`src/rtl/ex_mem_reg_pkg.sv`:
```
// ex_mem_reg_pkg
//   Shared definitions for the EX->MEM pipeline register: EX bundle width,
//   default memory bus widths and the data-memory request state type.
//   Ports: none (package).
package ex_mem_reg_pkg;

  localparam int unsigned EX_DATA_W  = 64;
  localparam int unsigned MEM_ADDR_W = 32;
  localparam int unsigned MEM_DATA_W = 32;

  typedef enum logic [1:0] {
    MEM_IDLE = 2'd0,
    MEM_REQ  = 2'd1,
    MEM_WAIT = 2'd2,
    MEM_DONE = 2'd3
  } mem_state_e;

  // State entered when the stage slot is (re)filled: a memory op needs a
  // request, anything else (or an empty slot) sits in IDLE.
  function automatic mem_state_e next_entry_state(input logic capture,
                                                  input logic mem_en);
    return (capture && mem_en) ? MEM_REQ : MEM_IDLE;
  endfunction

endpackage

```
`src/rtl/ex_mem_reg_data_req_fsm.sv`:
```
// data_req_fsm
//   Data-memory request sequencer for the EX->MEM stage. Issues exactly one
//   request per captured memory op, waits for the response and buffers load
//   data if the downstream stage is stalled when the response arrives.
//   Ports:
//     clk, reset        clock, asynchronous active-low reset
//     capture           stage captures a new instruction this cycle
//     cap_mem_en        the instruction being captured accesses memory
//     leave             current entry moves downstream this cycle
//     data_addr_ok      request accepted by the bus
//     data_data_ok      response (read data / write ack) this cycle
//     data_rdata        read data, valid with data_data_ok
//     data_req          memory request (registered)
//     mem_done          memory access of the current entry has completed
//     mem_rdata         load data: live bus data in the response cycle,
//                       buffered copy afterwards
module data_req_fsm
  import ex_mem_reg_pkg::*;
#(
  parameter int unsigned DATA_W = MEM_DATA_W
) (
  input  logic              clk,
  input  logic              reset,
  input  logic              capture,
  input  logic              cap_mem_en,
  input  logic              leave,
  input  logic              data_addr_ok,
  input  logic              data_data_ok,
  input  logic [DATA_W-1:0] data_rdata,
  output logic              data_req,
  output logic              mem_done,
  output logic [DATA_W-1:0] mem_rdata
);

  mem_state_e        state;
  mem_state_e        entry_state;
  logic [DATA_W-1:0] rdata_buf;

  assign entry_state = next_entry_state(capture, cap_mem_en);

  always_ff @(posedge clk or negedge reset) begin
    if (!reset) begin
      state     <= MEM_IDLE;
      data_req  <= 1'b0;
      rdata_buf <= '0;
    end else begin
      case (state)
        MEM_IDLE: begin
          state    <= entry_state;
          data_req <= (entry_state == MEM_REQ);
        end
        MEM_REQ: begin
          // data_data_ok cannot arrive here: the bus leaves a gap after addr_ok.
          if (data_addr_ok) begin
            state    <= MEM_WAIT;
            data_req <= 1'b0;
          end
        end
        MEM_WAIT: begin
          if (data_data_ok) begin
            rdata_buf <= data_rdata;
            if (leave) begin
              state    <= entry_state;
              data_req <= (entry_state == MEM_REQ);
            end else begin
              state <= MEM_DONE;
            end
          end
        end
        MEM_DONE: begin
          if (leave) begin
            state    <= entry_state;
            data_req <= (entry_state == MEM_REQ);
          end
        end
        default: begin
          state    <= MEM_IDLE;
          data_req <= 1'b0;
        end
      endcase
    end
  end

  assign mem_done  = ((state == MEM_WAIT) && data_data_ok) || (state == MEM_DONE);
  // Only DONE needs the buffer; in the response cycle the bus data is forwarded.
  assign mem_rdata = (state == MEM_DONE) ? rdata_buf : data_rdata;

endmodule

```
`src/rtl/ex_mem_reg.sv`:
```
// ex_mem_reg
//   EX->MEM pipeline register. Latches the EX result bundle and memory access
//   fields, runs the valid/allow_in handshake and holds the entry until any
//   load/store has completed on the data-memory bus.
//   Ports:
//     clk, reset                 clock, asynchronous active-low reset
//     ex_to_mem_reg_valid        upstream holds a valid instruction
//     ex_mem_reg_allow_in        this stage can accept this cycle
//     ex_data                    EX result bundle
//     ex_mem_en/wr/addr/wdata/wstrb  memory access fields from EX
//     mem_wb_reg_allow_in        downstream can accept
//     mem_to_wb_reg_valid        valid and ready_go toward mem_wb_reg
//     ex_mem_reg_data            latched EX bundle
//     mem_rdata                  load data for the current entry
//     data_req/wr/addr/wdata/wstrb   data-memory request, fields from latches
//     data_addr_ok/data_data_ok/data_rdata  data-memory bus responses
module ex_mem_reg
  import ex_mem_reg_pkg::*;
#(
  parameter int unsigned EX_W   = EX_DATA_W,
  parameter int unsigned ADDR_W = MEM_ADDR_W,
  parameter int unsigned DATA_W = MEM_DATA_W
) (
  input  logic                clk,
  input  logic                reset,
  input  logic                ex_to_mem_reg_valid,
  output logic                ex_mem_reg_allow_in,
  input  logic [EX_W-1:0]     ex_data,
  input  logic                ex_mem_en,
  input  logic                ex_mem_wr,
  input  logic [ADDR_W-1:0]   ex_mem_addr,
  input  logic [DATA_W-1:0]   ex_mem_wdata,
  input  logic [DATA_W/8-1:0] ex_mem_wstrb,
  input  logic                mem_wb_reg_allow_in,
  output logic                mem_to_wb_reg_valid,
  output logic [EX_W-1:0]     ex_mem_reg_data,
  output logic [DATA_W-1:0]   mem_rdata,
  output logic                data_req,
  output logic                data_wr,
  output logic [ADDR_W-1:0]   data_addr,
  output logic [DATA_W-1:0]   data_wdata,
  output logic [DATA_W/8-1:0] data_wstrb,
  input  logic                data_addr_ok,
  input  logic                data_data_ok,
  input  logic [DATA_W-1:0]   data_rdata
);

  logic                valid;
  logic                mem_en_q;
  logic                mem_done;
  logic                ready_go;
  logic                capture;
  logic                leave;
  logic [EX_W-1:0]     data_q;
  logic                wr_q;
  logic [ADDR_W-1:0]   addr_q;
  logic [DATA_W-1:0]   wdata_q;
  logic [DATA_W/8-1:0] wstrb_q;

  assign ready_go            = !mem_en_q || mem_done;
  assign ex_mem_reg_allow_in = !valid || (ready_go && mem_wb_reg_allow_in);
  assign capture             = ex_mem_reg_allow_in && ex_to_mem_reg_valid;
  assign leave               = valid && ready_go && mem_wb_reg_allow_in;
  assign mem_to_wb_reg_valid = valid && ready_go;

  always_ff @(posedge clk or negedge reset) begin
    if (!reset) begin
      valid    <= 1'b0;
      data_q   <= '0;
      mem_en_q <= 1'b0;
      wr_q     <= 1'b0;
      addr_q   <= '0;
      wdata_q  <= '0;
      wstrb_q  <= '0;
    end else begin
      // allow_in with no new instruction empties the slot (the entry left).
      if (ex_mem_reg_allow_in) begin
        valid <= ex_to_mem_reg_valid;
      end
      if (capture) begin
        data_q   <= ex_data;
        mem_en_q <= ex_mem_en;
        wr_q     <= ex_mem_wr;
        addr_q   <= ex_mem_addr;
        wdata_q  <= ex_mem_wdata;
        wstrb_q  <= ex_mem_wstrb;
      end
    end
  end

  data_req_fsm #(
    .DATA_W (DATA_W)
  ) u_fsm (
    .clk          (clk),
    .reset        (reset),
    .capture      (capture),
    .cap_mem_en   (ex_mem_en),
    .leave        (leave),
    .data_addr_ok (data_addr_ok),
    .data_data_ok (data_data_ok),
    .data_rdata   (data_rdata),
    .data_req     (data_req),
    .mem_done     (mem_done),
    .mem_rdata    (mem_rdata)
  );

  assign ex_mem_reg_data = data_q;
  assign data_wr         = wr_q;
  assign data_addr       = addr_q;
  assign data_wdata      = wdata_q;
  assign data_wstrb      = wstrb_q;

endmodule

```
`config.mk`:
```
export PLATFORM = ihp-sg13g2
export DESIGN_NAME = ex_mem_reg
export DESIGN_NICKNAME = d
export VERILOG_FILES = /design/src/rtl/ex_mem_reg_pkg.sv /design/src/rtl/ex_mem_reg_data_req_fsm.sv /design/src/rtl/ex_mem_reg.sv
export SDC_FILE = /design/constraint.sdc
export NUM_CORES = 1
export LEC_CHECK = 0
export BUFFER_PORTS_ARGS = -buffer_cell sg13g2_buf_4
export CAP_MARGIN = 0
export CORE_UTILIZATION = 30
export CTS_BUF_LIST = sg13g2_buf_4 sg13g2_buf_8
export DETAILED_ROUTE_END_ITERATION = 10
export PLACE_DENSITY = 0.63
export SETUP_SLACK_MARGIN = 0.15
export SLEW_MARGIN = 20
export SYNTH_ARGS = -nofsm -noshare
export SYNTH_HDL_FRONTEND = slang
export SYNTH_SLANG_ARGS = --single-unit
```
`constraint.sdc`:
```
create_clock -name clk -period 2.23 [get_ports clk]
set_input_delay 0.223 -clock clk [delete_from_list [all_inputs] [get_ports clk]]
set_output_delay 0.223 -clock clk [all_outputs]
set_load 0.005 [all_outputs]
```
; Word level (Yosys, flattened, before mapping)
; Cells that the tools add are included.
[totals]
word_cells = 43
output_inout_bits = 168
register_bits = 170
ram_bits = 0
romBits = 0
memories = 0
latch_bits = 0
[op_classes]
muxes = 11
n_reduce_logical = 15
div_mod_pow = 0
n_mul = 0
n_eq_ne = 7
order_cmp = 0
n_addsub = 0
n_shift = 0
bitwise_logic = 0
[ops]
columns = cell, count
row1 = $mux W32, 1
row2 = $mux W2, 4
row3 = $pmux W2 S4, 1
row4 = $logic_and A1 B1 Y1, 6
row5 = $ne A2 B2 Y1 const B, 3
row6 = $eq A2 B1 Y1 const B, 2
row7 = $eq A2 B2 Y1 const B, 2
row8 = $mux W1, 4
row9 = $pmux W1 S4, 1
row10 = $reduce_and A2 Y1, 2
row11 = $logic_or A1 B1 Y1, 3
row12 = $reduce_and A3 Y1, 1
row13 = $logic_not A1 Y1, 2
row14 = $logic_not A2 Y1, 1

; Longest topological paths before layout
; Gate-level depths: netlist (run 1).
[logic_depth]
word_depth = 13
mapped_depth = 8
ltp_nobuf = 4

; By module
; Synthesis (run 1) repeated with hierarchy kept, for this count alone.
[unflattened]
hier_cells = 418
hier_area_um2 = 12836.9
[by_module_without_submodules]
columns = module, seq_area_each_um2, area_each_um2, cells_each, instances
row1 = ex_mem_reg, 6613.5, 9618.1, 293, 1
row2 = data_req_fsm, 1714.6, 3218.7, 125, 1

; Worst setup path after synthesis (run 1)
; Ideal clock, no wire load.
[synth_timing]
path_kind = register -> register
startpoint = register u_fsm.state[0]
endpoint = register addr_q[20] (netlist: data_addr[20])
setup_slack_ns = 1.045
path_buffers = 4
path_stages_with_launch = 9
required_ns = 2.108
synth_period_minus_slack_ns = 1.185
arrival_time_ns = 1.063
cell_sequence = dfrbpq_1 buf_8 or2_1 a221oi_1 nand2b_2 buf_16 buf_16 buf_16 mux2_1
[synth_via]
elab_chain_cells = 7
elab_cells_between_ends = 8
cone_classes = eq/ne: 2 / reduce/logical: 6
[synth_rtl]
columns = item, line_no
row1 = "start, declared", ex_mem_reg_data_req_fsm.sv:35  ; mem_state_e state;
row2 = "start signal, assigned", ex_mem_reg_data_req_fsm.sv:49  ; state <= entry_state;
row3 = "start signal, assigned", ex_mem_reg_data_req_fsm.sv:63  ; state <= entry_state;
row4 = "start signal, assigned", ex_mem_reg_data_req_fsm.sv:72  ; state <= entry_state;
row5 = $eq A2 B2 Y1, ex_mem_reg_data_req_fsm.sv:84  ; assign mem_done = ((state == MEM_WAIT) && data_data_ok) || (state == MEM_DONE);
row6 = $logic_and A1 B1 Y1, ex_mem_reg_data_req_fsm.sv:84
row7 = $logic_or A1 B1 Y1 *, ex_mem_reg_data_req_fsm.sv:84
row8 = $logic_or A1 B1 Y1 *, ex_mem_reg.sv:60  ; assign ready_go = !mem_en_q || mem_done;
row9 = $logic_and A1 B1 Y1 *, ex_mem_reg.sv:61  ; assign ex_mem_reg_allow_in = !valid || (ready_go && mem_wb_reg_allow_in);
row10 = $logic_or A1 B1 Y1 *, ex_mem_reg.sv:61
row11 = $logic_and A1 B1 Y1 *, ex_mem_reg.sv:62  ; assign capture = ex_mem_reg_allow_in && ex_to_mem_reg_valid;
row12 = "end signal, assigned", ex_mem_reg.sv:84  ; addr_q <= ex_mem_addr;
row13 = "end, declared", ex_mem_reg.sv:56  ; logic [ADDR_W-1:0] addr_q;
; Every way passes the cells marked *; elsewhere a longest branch is shown, timed or not.
; A chain may end at the register's enable or synchronous reset.

; Final worst setup path (run 1)
[layout_timing]
startpoint = register u_fsm.state[1]
endpoint = output mem_rdata[1]
[layout_via]
elab_chain_cells = 2
[layout_rtl]
columns = item, line_no
row1 = $eq A2 B2 Y1, ex_mem_reg_data_req_fsm.sv:86  ; assign mem_rdata = (state == MEM_DONE) ? rdata_buf : data_rdata;
row2 = $mux W32, ex_mem_reg_data_req_fsm.sv:86
row3 = "end, declared", ex_mem_reg.sv:37  ; output logic [DATA_W-1:0] mem_rdata,
; Every way passes these cells.

==> results.md, run 1 <==
- Critical path startpoint category: flop
- Area contributors post-synth: dfrbpq_1 (65%), mux2_1 (28%), buf_16 (2.1%)
- Post-DRT Antenna Nets: 0
- Max-slew violation count: 0
- Largest net degree at the start of global routing: 17
- Distinct cells, synth: 20
- Die width: 241.2 um
- Netlist Area Pre-Place: 0.01275 mm^2
- Crit path max fanout: 8
- Setup_tns: 0 ps
- Clock tree buffer depth: 3
- Filler cells: 2398
- GRT Overall Usage: 6.855%
- Initial antenna violation count: 0
- Wire length of the first global-routing pass: 44.04 mm
- Metal2 Routed Length: 14.56 mm
- DR vias: 4708
- Placed Cells: 803
- I/O Buffers: 339
- # Post-CTS Setup Buffers: 0
- Hold Vio Cnt, Final: 0
- CP Capture Type: primary output
- Ys Warns: 1
- # resized after CTS: 0
- Cell count after synthesis: 421
- Proportion of layout cells with a drive suffix above 1: 45.24%
- GR Overflow Total: 0
- Critical Path AT: 1410 ps
- Clock slew at reported path FFs: 30 ps
- Metal4 WL: 45 um
- Tap Count: 0
- CTS sink cnt: 170
- Flops & latches, synth: 170
- Die ar.: 0.05817 mm^2
- RSZ-0062 raised after global routing: false
- Initial Util: 30.34%
- Placed cell areas: 0.01759 mm^2
- Crit path time final: 1634 ps
- Status: complete, but fails checks
- Maxcap violations: 0
- Required @ worst endpoint: 2010 ps
- Wire length on Metal3: 15.80 mm
- Setup CP Type: reg2out
- Pwr dens: 682.5 mW/mm^2
- Post-Route WL: 30.41 mm
- Final setup vio count: 0
- Synth area leader: dfrbpq_1
- Worst-Skew Late Latency: 300 ps
- Cell row count: 54
- TritonCTS clock tree: done
- Reg2Reg Depth: 6
- Layout area overhead: 47.40%
- DRC: 0
- Placeable Area: 0.04203 mm^2
- GP Congestion: 0.5975
- Failing checks: fanout limit
- Final #Nets: 1026
- Area of the multi-input gates: 0.003830 mm^2
- Highest metal used: Metal4
- I/O pin count: 340
- Die height: 241.2 um
- Register area: 0.008328 mm^2
- Max Freq: 612.2 MHz
- Final Cell Area: 0.01880 mm^2
- Vias in the first global route: 5627
- Top-area cell type share of the netlist area: 65.30%
- Slew headroom: 85.59%
- Final worst slack: 596.5 ps
- WL/cell: 35.28 um
- Hold buffers post-CTS: 0
- Hold crit path type: in2reg
- Avg Cell Area, Syn: 30.29 um^2
- Tcrit/Tclk final: 73.25%
- Hold path depth: 3
- Part of the Yosys area used for sequential elements: 65.30%
- Antenna Cells: 0
- Clock root buffer: buf_8
- Peak VDD IR: 14.06 mV
- Worst Skew: 6.458 ps
- DRT iter0 DRCs: 136
- DP HPWL: 25.19 mm
- Most frequent cells in the layout: buf_4 (339), mux2_1 (198), dfrbpq_1 (170)
- Leakage dissipation: 1632 nW
- Worst-Margin Slew: 361.3 ps
- Via-to-Cell Ratio: 5.462
- Pins over their fanout limit: 1
- Syn nets: 593
- Commonest non-fill, non-tap cell in the layout: buf_4
- Fin cells: 862
- Num CTS Buffers: 49
- Top FF cell, synth: dfrbpq_1
- H-tree depth: 5
- Pre-CTS WS: 524.0 ps
- Drt pass-1 iters: 4
==> logic make-up (layout without fill, tap and decap cells) <==
family,Yosys count,after routing,share of synthesized area [%]
AOI/OAI and AO/OA,8,8,0.6541
and+or+nand+nor,17,17,1.209
buffers and inverters,28,469,4.666
DFF,170,170,65.30
muxes,198,198,28.17
==> state kept, by name, indices dropped and copies added (netlist names) <==
signal / flops
ex_mem_reg_data: 64
data_addr: 32
data_wstrb: 4
u_fsm.rdata_buf: 32
u_fsm.state: 2
data_wdata: 32
u_fsm.data_req: 1
mem_en_q: 1
data_wr: 1
valid: 1
==> layer usage <==
metal / global-route usage [%] / up-vias
Metal4: 0 / 0
Metal5: 0 / -
Metal2: 14.54 / 2176
Metal3: 12.93 / 22
Metal1: - / 2510
==> per-stage QoR <==
stage / power, mW / utilization (%) / hold WS, ps
global route: 13.42 / 44.73 / 64.71
global placement: 10.37 / 41.85 / 297.5
finish: 12.83 / 44.73 / 107.5
floorplan: 8.259 / - / 277.3
CTS: 12.98 / 44.73 / 74.77
detailed placement: 10.39 / 41.85 / 292.6
==> worst max-delay path, stage by stage (launching register included) <==
cell and delay (ps):
dfrbpq_1 240, nand2_1 230, buf_1 220, buf_1 170, mux2_1 160, buf_4 90
==> power breakdown <==
part           total (mW)  internal [mW]  switching, mW
clock network        2.55           1.62          0.925
registers            6.75           6.19          0.554
logic                3.54           2.47           1.06
total                12.8           10.3           2.54
==> cell usage after synthesis (all sizes together), types with 2 or more instances <==
| library cell | number |
|---|---|
| nor2 | 5 |
| o21ai | 4 |
| buf | 24 |
| nand2 | 2 |
| dfrbpq | 170 |
| and2 | 3 |
| mux2 | 198 |
| nand2b | 2 |
| nand3b | 2 |
| inv | 4 |
| or2 | 2 |
==> cell type report <==
class	count	area share, %
Clock buffer	49	6.148
Clock inverter	10	0.2895
Inverter	4	0.1158
Multi-Input combinational cell	223	20.37
Sequential cell	170	44.30
Timing Repair Buffer	406	28.77
==> worst paths after layout <==
path                                      end  slack [ps]      startpoint
min in group asynchronous  u_fsm.rdata_buf[4]         120           reset
max in group asynchronous       data_addr[16]        1410           reset
min                            u_fsm.state[0]         110       ex_mem_en
max reg2reg                    data_wdata[16]         640  u_fsm.state[0]
min reg2reg                    u_fsm.data_req         300  u_fsm.data_req
max                              mem_rdata[1]         600  u_fsm.state[1]
(Power assumes the default switching activity.)
==> inputs of run 2 (changes only) <==
--- a/config.mk
+++ b/config.mk
@@ -5,12 +5,13 @@
 export SDC_FILE = /design/constraint.sdc
 export NUM_CORES = 1
 export LEC_CHECK = 0
+export ABC_AREA = 1
 export BUFFER_PORTS_ARGS = -buffer_cell sg13g2_buf_4
 export CAP_MARGIN = 0
 export CORE_UTILIZATION = 30
 export CTS_BUF_LIST = sg13g2_buf_4 sg13g2_buf_8
 export DETAILED_ROUTE_END_ITERATION = 10
-export PLACE_DENSITY = 0.63
+export PLACE_DENSITY = 0.62
 export SETUP_SLACK_MARGIN = 0.15
 export SLEW_MARGIN = 20
 export SYNTH_ARGS = -nofsm -noshare
==> constraint.sdc (replaced) <==
create_clock -name clk -period 1.7 [get_ports clk]
set_input_delay 0.17 -clock clk [delete_from_list [all_inputs] [get_ports clk]]
set_output_delay 0.17 -clock clk [all_outputs]
set_load 0.005 [all_outputs]
==> run 2 against run 1 <==
  * The flow still finishes with violations (fanout limit)
  * Worst hold slack worse by 68 ps
  * Combinational power rose by 27%
  * Routed wire length grew 9.8%
  * Synthesized cell count grew 92%
  * Sequential share of layout area down 2.0 points
  * Total power up 28%
  * Cell area up 4.7%
  * Sequential power rose by 27%
  * Utilization rose by 0.20 points
  * Via count up 36%
  * Critical endpoint is now data_wstrb[3]
==> results.md, run 2 <==
- GP Congestion: 0.6003 (was 0.5975)
- Slew headroom: 89.81% (was 85.59%)
- Worst-Margin Slew: 255.5 ps (was 361.3 ps)
- Crit path time final: 1409 ps
- DRC: 0 (unchanged)
- Int Pwr: 12.55 mW (was 10.29 mW)
- Die width: 246.1 um (was 241.2 um)
- Avg Cell Area, Syn: 16.54 um^2 (was 30.29 um^2)
- Final #Nets: 1429 (was 1026)
- Reg-to-reg endpoint: data_wstrb[3] (was data_wdata[16])
- Number of flip-flops in the largest register: 64 (unchanged)
- Largest net degree at the start of global routing: 17 (unchanged)
- Dominant cell by count in the synthesized netlist: nand2_1 (was mux2_1)
- Syn nets: 980 (was 593)
- Vias in the first global route: 6959 (was 5627)
- Register area: 0.008328 mm^2 (unchanged)
- Antenna Cells: 0 (unchanged)
- Proportion of layout cells with a drive suffix above 1: 31.54% (was 45.24%)
- DP HPWL: 27.84 mm (was 25.19 mm)
- Post-synth top cells: nand2_1 (175), dfrbpq_1 (170), inv_1 (170) (was mux2_1 (198), dfrbpq_1 (170), buf_8 (10))
- I/O pin count: 340 (unchanged)
- Clk pwr share: 20.2% (was 19.9%)
- Top delay family on crit path: simple AND/OR/NAND/NOR gates (was buffers and inverters)
- Area contributors post-synth: dfrbpq_1 (62%), o21ai_1 (11%), nand2_1 (9.5%) (was dfrbpq_1 (65%), mux2_1 (28%), buf_16 (2.1%))
- Top-area cell type share of the netlist area: 62.32% (was 65.30%)
- Setup CP Type: reg2reg (was reg2out)
- Synth area leader: dfrbpq_1 (unchanged)
- CP Capture Type: flop (was primary output)
- Seq pwr share: 52.3% (was 52.6%)
- Initial Util: 30.50% (was 30.34%)
- Wire length of the first global-routing pass: 50.34 mm (was 44.04 mm)
- Ys Warns: 1 (unchanged)
- Combinational share of power: 27.5% (was 27.6%)
- Clock tree buffer depth: 3 (unchanged)
- Biggest cell delay along the critical path: 250 ps (was 240 ps)
- Reg2Reg Depth: 9 (was 6)
- Part of the Yosys area used for sequential elements: 62.32% (was 65.30%)
- Worst-Skew Late Latency: 300 ps (about the same)
- Status: complete, but fails checks (unchanged)
- Final setup vio count: 0 (unchanged)
- Cell count after synthesis: 808 (was 421)
- Setup_tns: 0 ps (unchanged)
- Die ar.: 0.06054 mm^2 (was 0.05817 mm^2)
- Placeable Area: 0.04381 mm^2 (was 0.04203 mm^2)
- Hold path depth: 3 (unchanged)
- Hold Vio Cnt, Final: 0 (unchanged)
- Flops & latches, synth: 170 (unchanged)
- Critical Path AT: 1570 ps (was 1410 ps)
- DR vias: 6423 (was 4708)
- Num CTS Buffers: 49 (unchanged)
- RSZ-0062 raised after global routing: true (was false)
- Initial antenna violation count: 0 (unchanged)
- Most frequent cells in the layout: buf_4 (340), inv_1 (180), nand2_1 (174) (was buf_4 (339), mux2_1 (198), dfrbpq_1 (170))
- Pwr dens: 832.5 mW/mm^2 (was 682.5 mW/mm^2)
- H-tree depth: 5 (unchanged)
- Top FF cell, synth: dfrbpq_1 (unchanged)
- Layout area overhead: 47.28% (was 47.40%)
- GR Overflow Total: 0 (unchanged)
- Final Util: 44.92% (was 44.73%)
- GRT Overall Usage: 7.315% (was 6.855%)
- Slowest stage cell, crit path: dfrbpq_1 (unchanged)
- Flop-to-flop setup slack: 290 ps (was 640 ps)
- Cell row count: 55 (was 54)
- CP dominant cell by count: nand2_1 (was buf_1)
- Max-slew violation count: 0 (unchanged)
- Netlist Area Pre-Place: 0.01336 mm^2 (was 0.01275 mm^2)
- Sw Pwr: 3.837 mW (was 2.541 mW)
- Crit path cell chain: nand3_1, nand2_1, nand2_1, nand2_2, nand2_1, buf_8, buf_1, buf_1, o21ai_1 (was nand2_1, buf_1, buf_1, mux2_1, buf_4)
- Filler cells: 2632 (was 2398)
- Clock slew at reported path FFs: 30 ps (about the same)
- Post-DRT Antenna Nets: 0 (unchanged)
- DRT iter0 DRCs: 287 (was 136)
- Max Freq: 709.5 MHz
- Failing checks: fanout limit (unchanged)
- Crit path buffers/inverters: 3 (unchanged)
- Pins over their fanout limit: 1 (unchanged)
- Hold crit path type: in2reg (unchanged)
- CTS sink cnt: 170 (unchanged)
- Tcrit/Tclk final: 82.90%
- Hold path start: ex_mem_addr[17] (was ex_mem_en)
- Commonest non-fill, non-tap cell in the layout: buf_4 (unchanged)
- Maxcap violations: 0 (unchanged)
- Via-to-Cell Ratio: 5.077 (was 5.462)
- Distinct cells, synth: 15 (was 20)
- Post-Route WL: 33.39 mm (was 30.41 mm)
- Drt pass-1 iters: 4 (unchanged)
- Area of the multi-input gates: 0.003462 mm^2 (was 0.003830 mm^2)
- Critical path startpoint category: flop (unchanged)
- End of the worst hold path: data_addr[17] (was u_fsm.state[0])
- WL/cell: 26.39 um (was 35.28 um)
- R2R Path Start: u_fsm.state[1] (was u_fsm.state[0])
- Clock root buffer: buf_8 (unchanged)
- TritonCTS clock tree: done (unchanged)
- Switching Share: 23.42% (was 19.81%)
- Leakage dissipation: 1664 nW (was 1632 nW)
- Peak VDD IR: 9.871 mV (was 14.06 mV)
- Tap Count: 0 (unchanged)
- Required @ worst endpoint: 1860 ps (was 2010 ps)
- # Post-CTS Setup Buffers: 0 (unchanged)
- Worst Skew: 5.686 ps (was 6.458 ps)
- Crit path max fanout: 8 (unchanged)
- Die height: 246.1 um (was 241.2 um)
- I/O Buffers: 339 (unchanged)
-- run 2: what timing repair did --
action / 4_1_cts / 5_1_grt
endpoints found under the setup margin: 0 / 26
gates resized for setup: 0 / 1
hold buffers: 0 / 0
-- run 2: logic make-up (layout without fill, tap and decap cells) --
logic type	after synthesis	in the layout	synth area share (%)
AOI/OAI and AO/OA	205	205	13.92
buffers and inverters	215	672	11.80
DFF	170	170	62.32
and+or+nand+nor	218	218	11.96
-- run 2: worst max path at each step --
stage,start,endpoint,slack (ps),cells after the start
finish,u_fsm.state[1],data_wstrb[3],290,9
global route,u_fsm.state[0],data_wstrb[3],140,11
CTS,u_fsm.state[1],mem_rdata[21],190,5
detailed placement,u_fsm.state[1],data_wdata[20],320,9
global placement,u_fsm.state[0],data_wdata[2],370,11
floorplan,u_fsm.state[1],data_wstrb[3],660,10
-- run 2: power by group through the flow --
| stage | sequential, mW | clock (mW) | combinational, mW |
|---|---|---|---|
| 2_1_floorplan | 8.43 | 0 | 1.71 |
| 3_3_place_gp | 8.61 | 0 | 4.51 |
| 3_5_place_dp | 8.59 | 0 | 4.57 |
| 4_1_cts | 8.58 | 3.38 | 4.57 |
| 5_1_grt | 8.72 | 3.56 | 4.97 |
| 6_report | 8.57 | 3.31 | 4.51 |
-- run 2: per-stage QoR --
stage | setup WS, ps | instance area, um^2 | power, mW | std cells | hold slack (ps)
2_1_floorplan | 663.2 | 13360 | 10.14 | 808 | 267.0
3_3_place_gp | 374.3 | 18470 | 13.11 | 1206 | 279.2
3_5_place_dp | 315.3 | 18470 | 13.16 | 1206 | 281.6
4_1_cts | 187.6 | 19680 | 16.53 | 1265 | 13.50
5_1_grt | 143.7 | 19680 | 17.25 | 1265 | 7.525
6_report | 290.6 | 19680 | 16.38 | 1265 | 39.02
-- run 2: cell type report --
cell class              instances  share of cell area, %
flip-flops and latches        170                  42.32
repair buffers                443                  29.24
multi-input cells             423                  17.59
clock buffers                  49                  5.873
inverters                     170                  4.702
clock inverters                10                 0.2766
-- run 2: metal layers --
metal,wire length [um],GRT usage [%],vias to the layer above,part of all wire (%)
Metal2,16020,16.18,2878,48
Metal5,0,0,-,0
Metal1,-,-,3521,-
Metal3,17030,13.30,24,51
Metal4,337,0,0,1.0
-- run 2: worst min-delay path, stage by stage --
cell	delay, ps
buf_4	60
inv_1	30
o21ai_1	50
==> inputs of run 3 (changes only) <==
--- a/config.mk
+++ b/config.mk
@@ -11,7 +11,7 @@
 export CORE_UTILIZATION = 30
 export CTS_BUF_LIST = sg13g2_buf_4 sg13g2_buf_8
 export DETAILED_ROUTE_END_ITERATION = 10
-export PLACE_DENSITY = 0.62
+export PLACE_DENSITY = 0.64
 export SETUP_SLACK_MARGIN = 0.15
 export SLEW_MARGIN = 20
 export SYNTH_ARGS = -nofsm -noshare
==> constraint.sdc (replaced) <==
create_clock -name clk -period 1.2 [get_ports clk]
set_input_delay 0.12 -clock clk [delete_from_list [all_inputs] [get_ports clk]]
set_output_delay 0.12 -clock clk [all_outputs]
set_load 0.005 [all_outputs]
==> run 3 against run 2 <==
  * Register-to-register slack worse by 260 ps
  * Highest routed layer unchanged
  * Utilization up 10 points
  * The run ends with fanout limit, setup timing unresolved
  * First-iteration DRC count rose by 28%
  * Sequential power increased by 42%
  * Total power rose by 59%
  * Cell count rose by 14%
  * Sequential cell count unchanged
  * Non-clock buffer count up 172
  * Global-route usage up 1.2 points
==> results.md, run 3 (synthesis gave the netlist of run 2 again) <==
- Status: complete, but fails checks (unchanged)
- Failing checks: fanout limit, setup timing (was fanout limit)
- GRT Overall Usage: 8.484% (was 7.315%)
- Pins over their fanout limit: 1 (unchanged)
- Cell row count: 55 (unchanged)
- Final setup vio count: 1 (was 0)
- Vias in the first global route: 7847 (was 6959)
- Die height: 246.1 um (unchanged)
- R2R Path Start: u_fsm.state[0] (was u_fsm.state[1])
- RSZ-0062 raised after global routing: true (unchanged)
- Slew headroom: 90.23% (was 89.81%)
- Final worst slack: -1.226 ps (was 290.6 ps)
- Critical Path AT: 1080 ps (was 1570 ps)
- Die ar.: 0.06054 mm^2 (unchanged)
- I/O pin count: 340 (unchanged)
- Max Freq: 832.5 MHz
- Filler cells: 2245 (was 2632)
- Worst Skew: 5.701 ps (was 5.686 ps)
- Tap Count: 0 (unchanged)
- Post-DRT Antenna Nets: 0 (unchanged)
- GR Overflow Total: 0 (unchanged)
- Clock tree buffer depth: 3 (unchanged)
- Commonest non-fill, non-tap cell in the layout: buf_4 (unchanged)
- Required @ worst endpoint: 1080 ps (was 1860 ps)
- CP Capture Type: primary output (was flop)
- Initial antenna violation count: 0 (unchanged)
- Most frequent cells in the layout: buf_4 (342), inv_1 (180), nand2_1 (171) (was buf_4 (340), inv_1 (180), nand2_1 (174))
- Placeable Area: 0.04381 mm^2 (unchanged)
- CTS sink cnt: 170 (unchanged)
- DRT iter0 DRCs: 366 (was 287)
- Reg2Reg Depth: 10 (was 9)
- Crit path max fanout: 4 (was 8)
- Num CTS Buffers: 49 (unchanged)
- Largest net degree at the start of global routing: 17 (unchanged)
- Placed cell areas: 0.01875 mm^2 (was 0.01847 mm^2)
- Crit path time final: 1201 ps
- WL/cell: 27.09 um (was 26.39 um)
- Leakage dissipation: 1514 nW (was 1664 nW)
- Hold path start: ex_mem_en (was ex_mem_addr[17])
- GP Congestion: 0.6087 (was 0.6003)
- Reg-to-reg endpoint: ex_mem_reg_data[19] (was data_wstrb[3])
- Wire length of the first global-routing pass: 58.77 mm (was 50.34 mm)
- Via-to-Cell Ratio: 5.127 (was 5.077)
- Proportion of layout cells with a drive suffix above 1: 38.90% (was 31.54%)
- PnR Total Power: 26.00 mW (was 16.38 mW)
- Max-slew violation count: 0 (unchanged)
- End of the worst hold path: mem_en_q (was data_addr[17])
- Clock slew at reported path FFs: 30 ps (about the same)
- DP HPWL: 28.47 mm (was 27.84 mm)
- Worst-Skew Late Latency: 300 ps (about the same)
- Die width: 246.1 um (unchanged)
- Hold crit path type: in2reg (unchanged)
- Clock root buffer: buf_8 (unchanged)
- Maxcap violations: 0 (unchanged)
- Antenna Cells: 0 (unchanged)
- Initial Util: 30.50% (unchanged)
- Post-Route WL: 38.93 mm (was 33.39 mm)
- Peak VDD IR: 14.38 mV (was 9.871 mV)
- Final #Nets: 1601 (was 1429)
- Tcrit/Tclk final: 100.1%
- Critical path startpoint category: flop (unchanged)
- Number of flip-flops in the largest register: 64 (unchanged)
- DR vias: 7368 (was 6423)
- Hold path depth: 3 (unchanged)
- Layout area overhead: 80.22% (was 47.28%)
- Final Cell Area: 0.02408 mm^2 (was 0.01968 mm^2)
- H-tree depth: 5 (unchanged)
- I/O Buffers: 339 (unchanged)
- TritonCTS clock tree: done (unchanged)
- Pwr dens: 1080 mW/mm^2 (was 832.5 mW/mm^2)
- Drt pass-1 iters: 4 (unchanged)
- Worst-Margin Slew: 244.9 ps (was 255.5 ps)
- Hold Vio Cnt, Final: 0 (unchanged)
- Setup CP Type: reg2out (was reg2reg)
- DRC: 0 (unchanged)
- Flop-to-flop setup slack: 30 ps (was 290 ps)
-- run 3: cell types whose count changed in the layout (fill, tap and decap cells not counted), moves of 3 or more --
cell / change
a21oi_1: -31
a21oi_2: +31
buf_1: -57
buf_16: +19
buf_2: +20
buf_8: +52
dlygate4sd3_1: +136
nand2_1: -3
nand2_2: +3
nor2_1: -31
nor2_2: +31
-- run 3: layer usage --
layer | routed length [um] | global-route usage, %
Metal5 | 0 | 0
Metal3 | 17320 | 13.59
Metal2 | 20730 | 20.82
Metal4 | 891 | 0.3088
-- run 3: how the worst max path moves through the flow --
stage / cells past startpoint / to / slack, ps / startpoint
after floorplan: 10 / data_wstrb[3] / 160 / u_fsm.state[1]
after global placement: 10 / data_wdata[25] / 10 / u_fsm.state[0]
after detailed placement: 10 / data_addr[0] / -20 / u_fsm.state[0]
after CTS: 7 / mem_rdata[20] / -30 / u_fsm.state[1]
after global routing: 7 / mem_rdata[24] / -90 / u_fsm.state[1]
final: 7 / mem_rdata[4] / -1 / u_fsm.state[1]
-- run 3: what timing repair did --
item / 4_1_cts / 5_1_grt
cloned: 0 / 0
endpoints found under the setup margin: 173 / 192
gates resized for setup: 216 / 13
setup buffers: 19 / 5
hold buffers: 134 / 2
hold endpoints to repair: 134 / 2
pin swaps: 17 / 10
-- run 3: report_power, final --
part | switching, mW | total, mW | internal, mW
Sequential | 1.02 | 12.2 | 11.2
Combinational | 3.48 | 9.07 | 5.59
Clock | 1.71 | 4.72 | 3.01
Total | 6.21 | 26.0 | 19.8
-- run 3: cell type report --
class                      instances  area (um^2)  share of cell area (%)
clock buffer                      49         1156                   4.799
clock inverter                    10        54.43                  0.2260
sequential                       170         8332                   34.60
inverter                         170        925.3                   3.842
multi-input combinational        423         3754                   15.59
timing repair buffer             615         9861                   40.95
-- run 3: critical path, stage by stage (launching register included) --
cell,delay [ps]
dfrbpq_2,200
buf_8,80
nand2_2,100
buf_8,130
buf_8,80
nor2_2,70
a21oi_2,50
buf_8,80
-- run 3: stage by stage --
step | cells | setup TNS, ps | setup WS (ps) | utilization, % | hold WS, ps
after global placement | 1218 | 0 | 9.520 | 42.80 | 279.6
after global routing | 1437 | -4732 | -91.07 | 54.97 | 4.639
after CTS | 1430 | -382.7 | -34.03 | 54.65 | 4.963
after floorplan | 808 | 0 | 163.2 | - | 217.0
after detailed placement | 1218 | -99.15 | -19.05 | 42.80 | 283.2
final | 1437 | -1.226 | -1.226 | 54.97 | 32.92
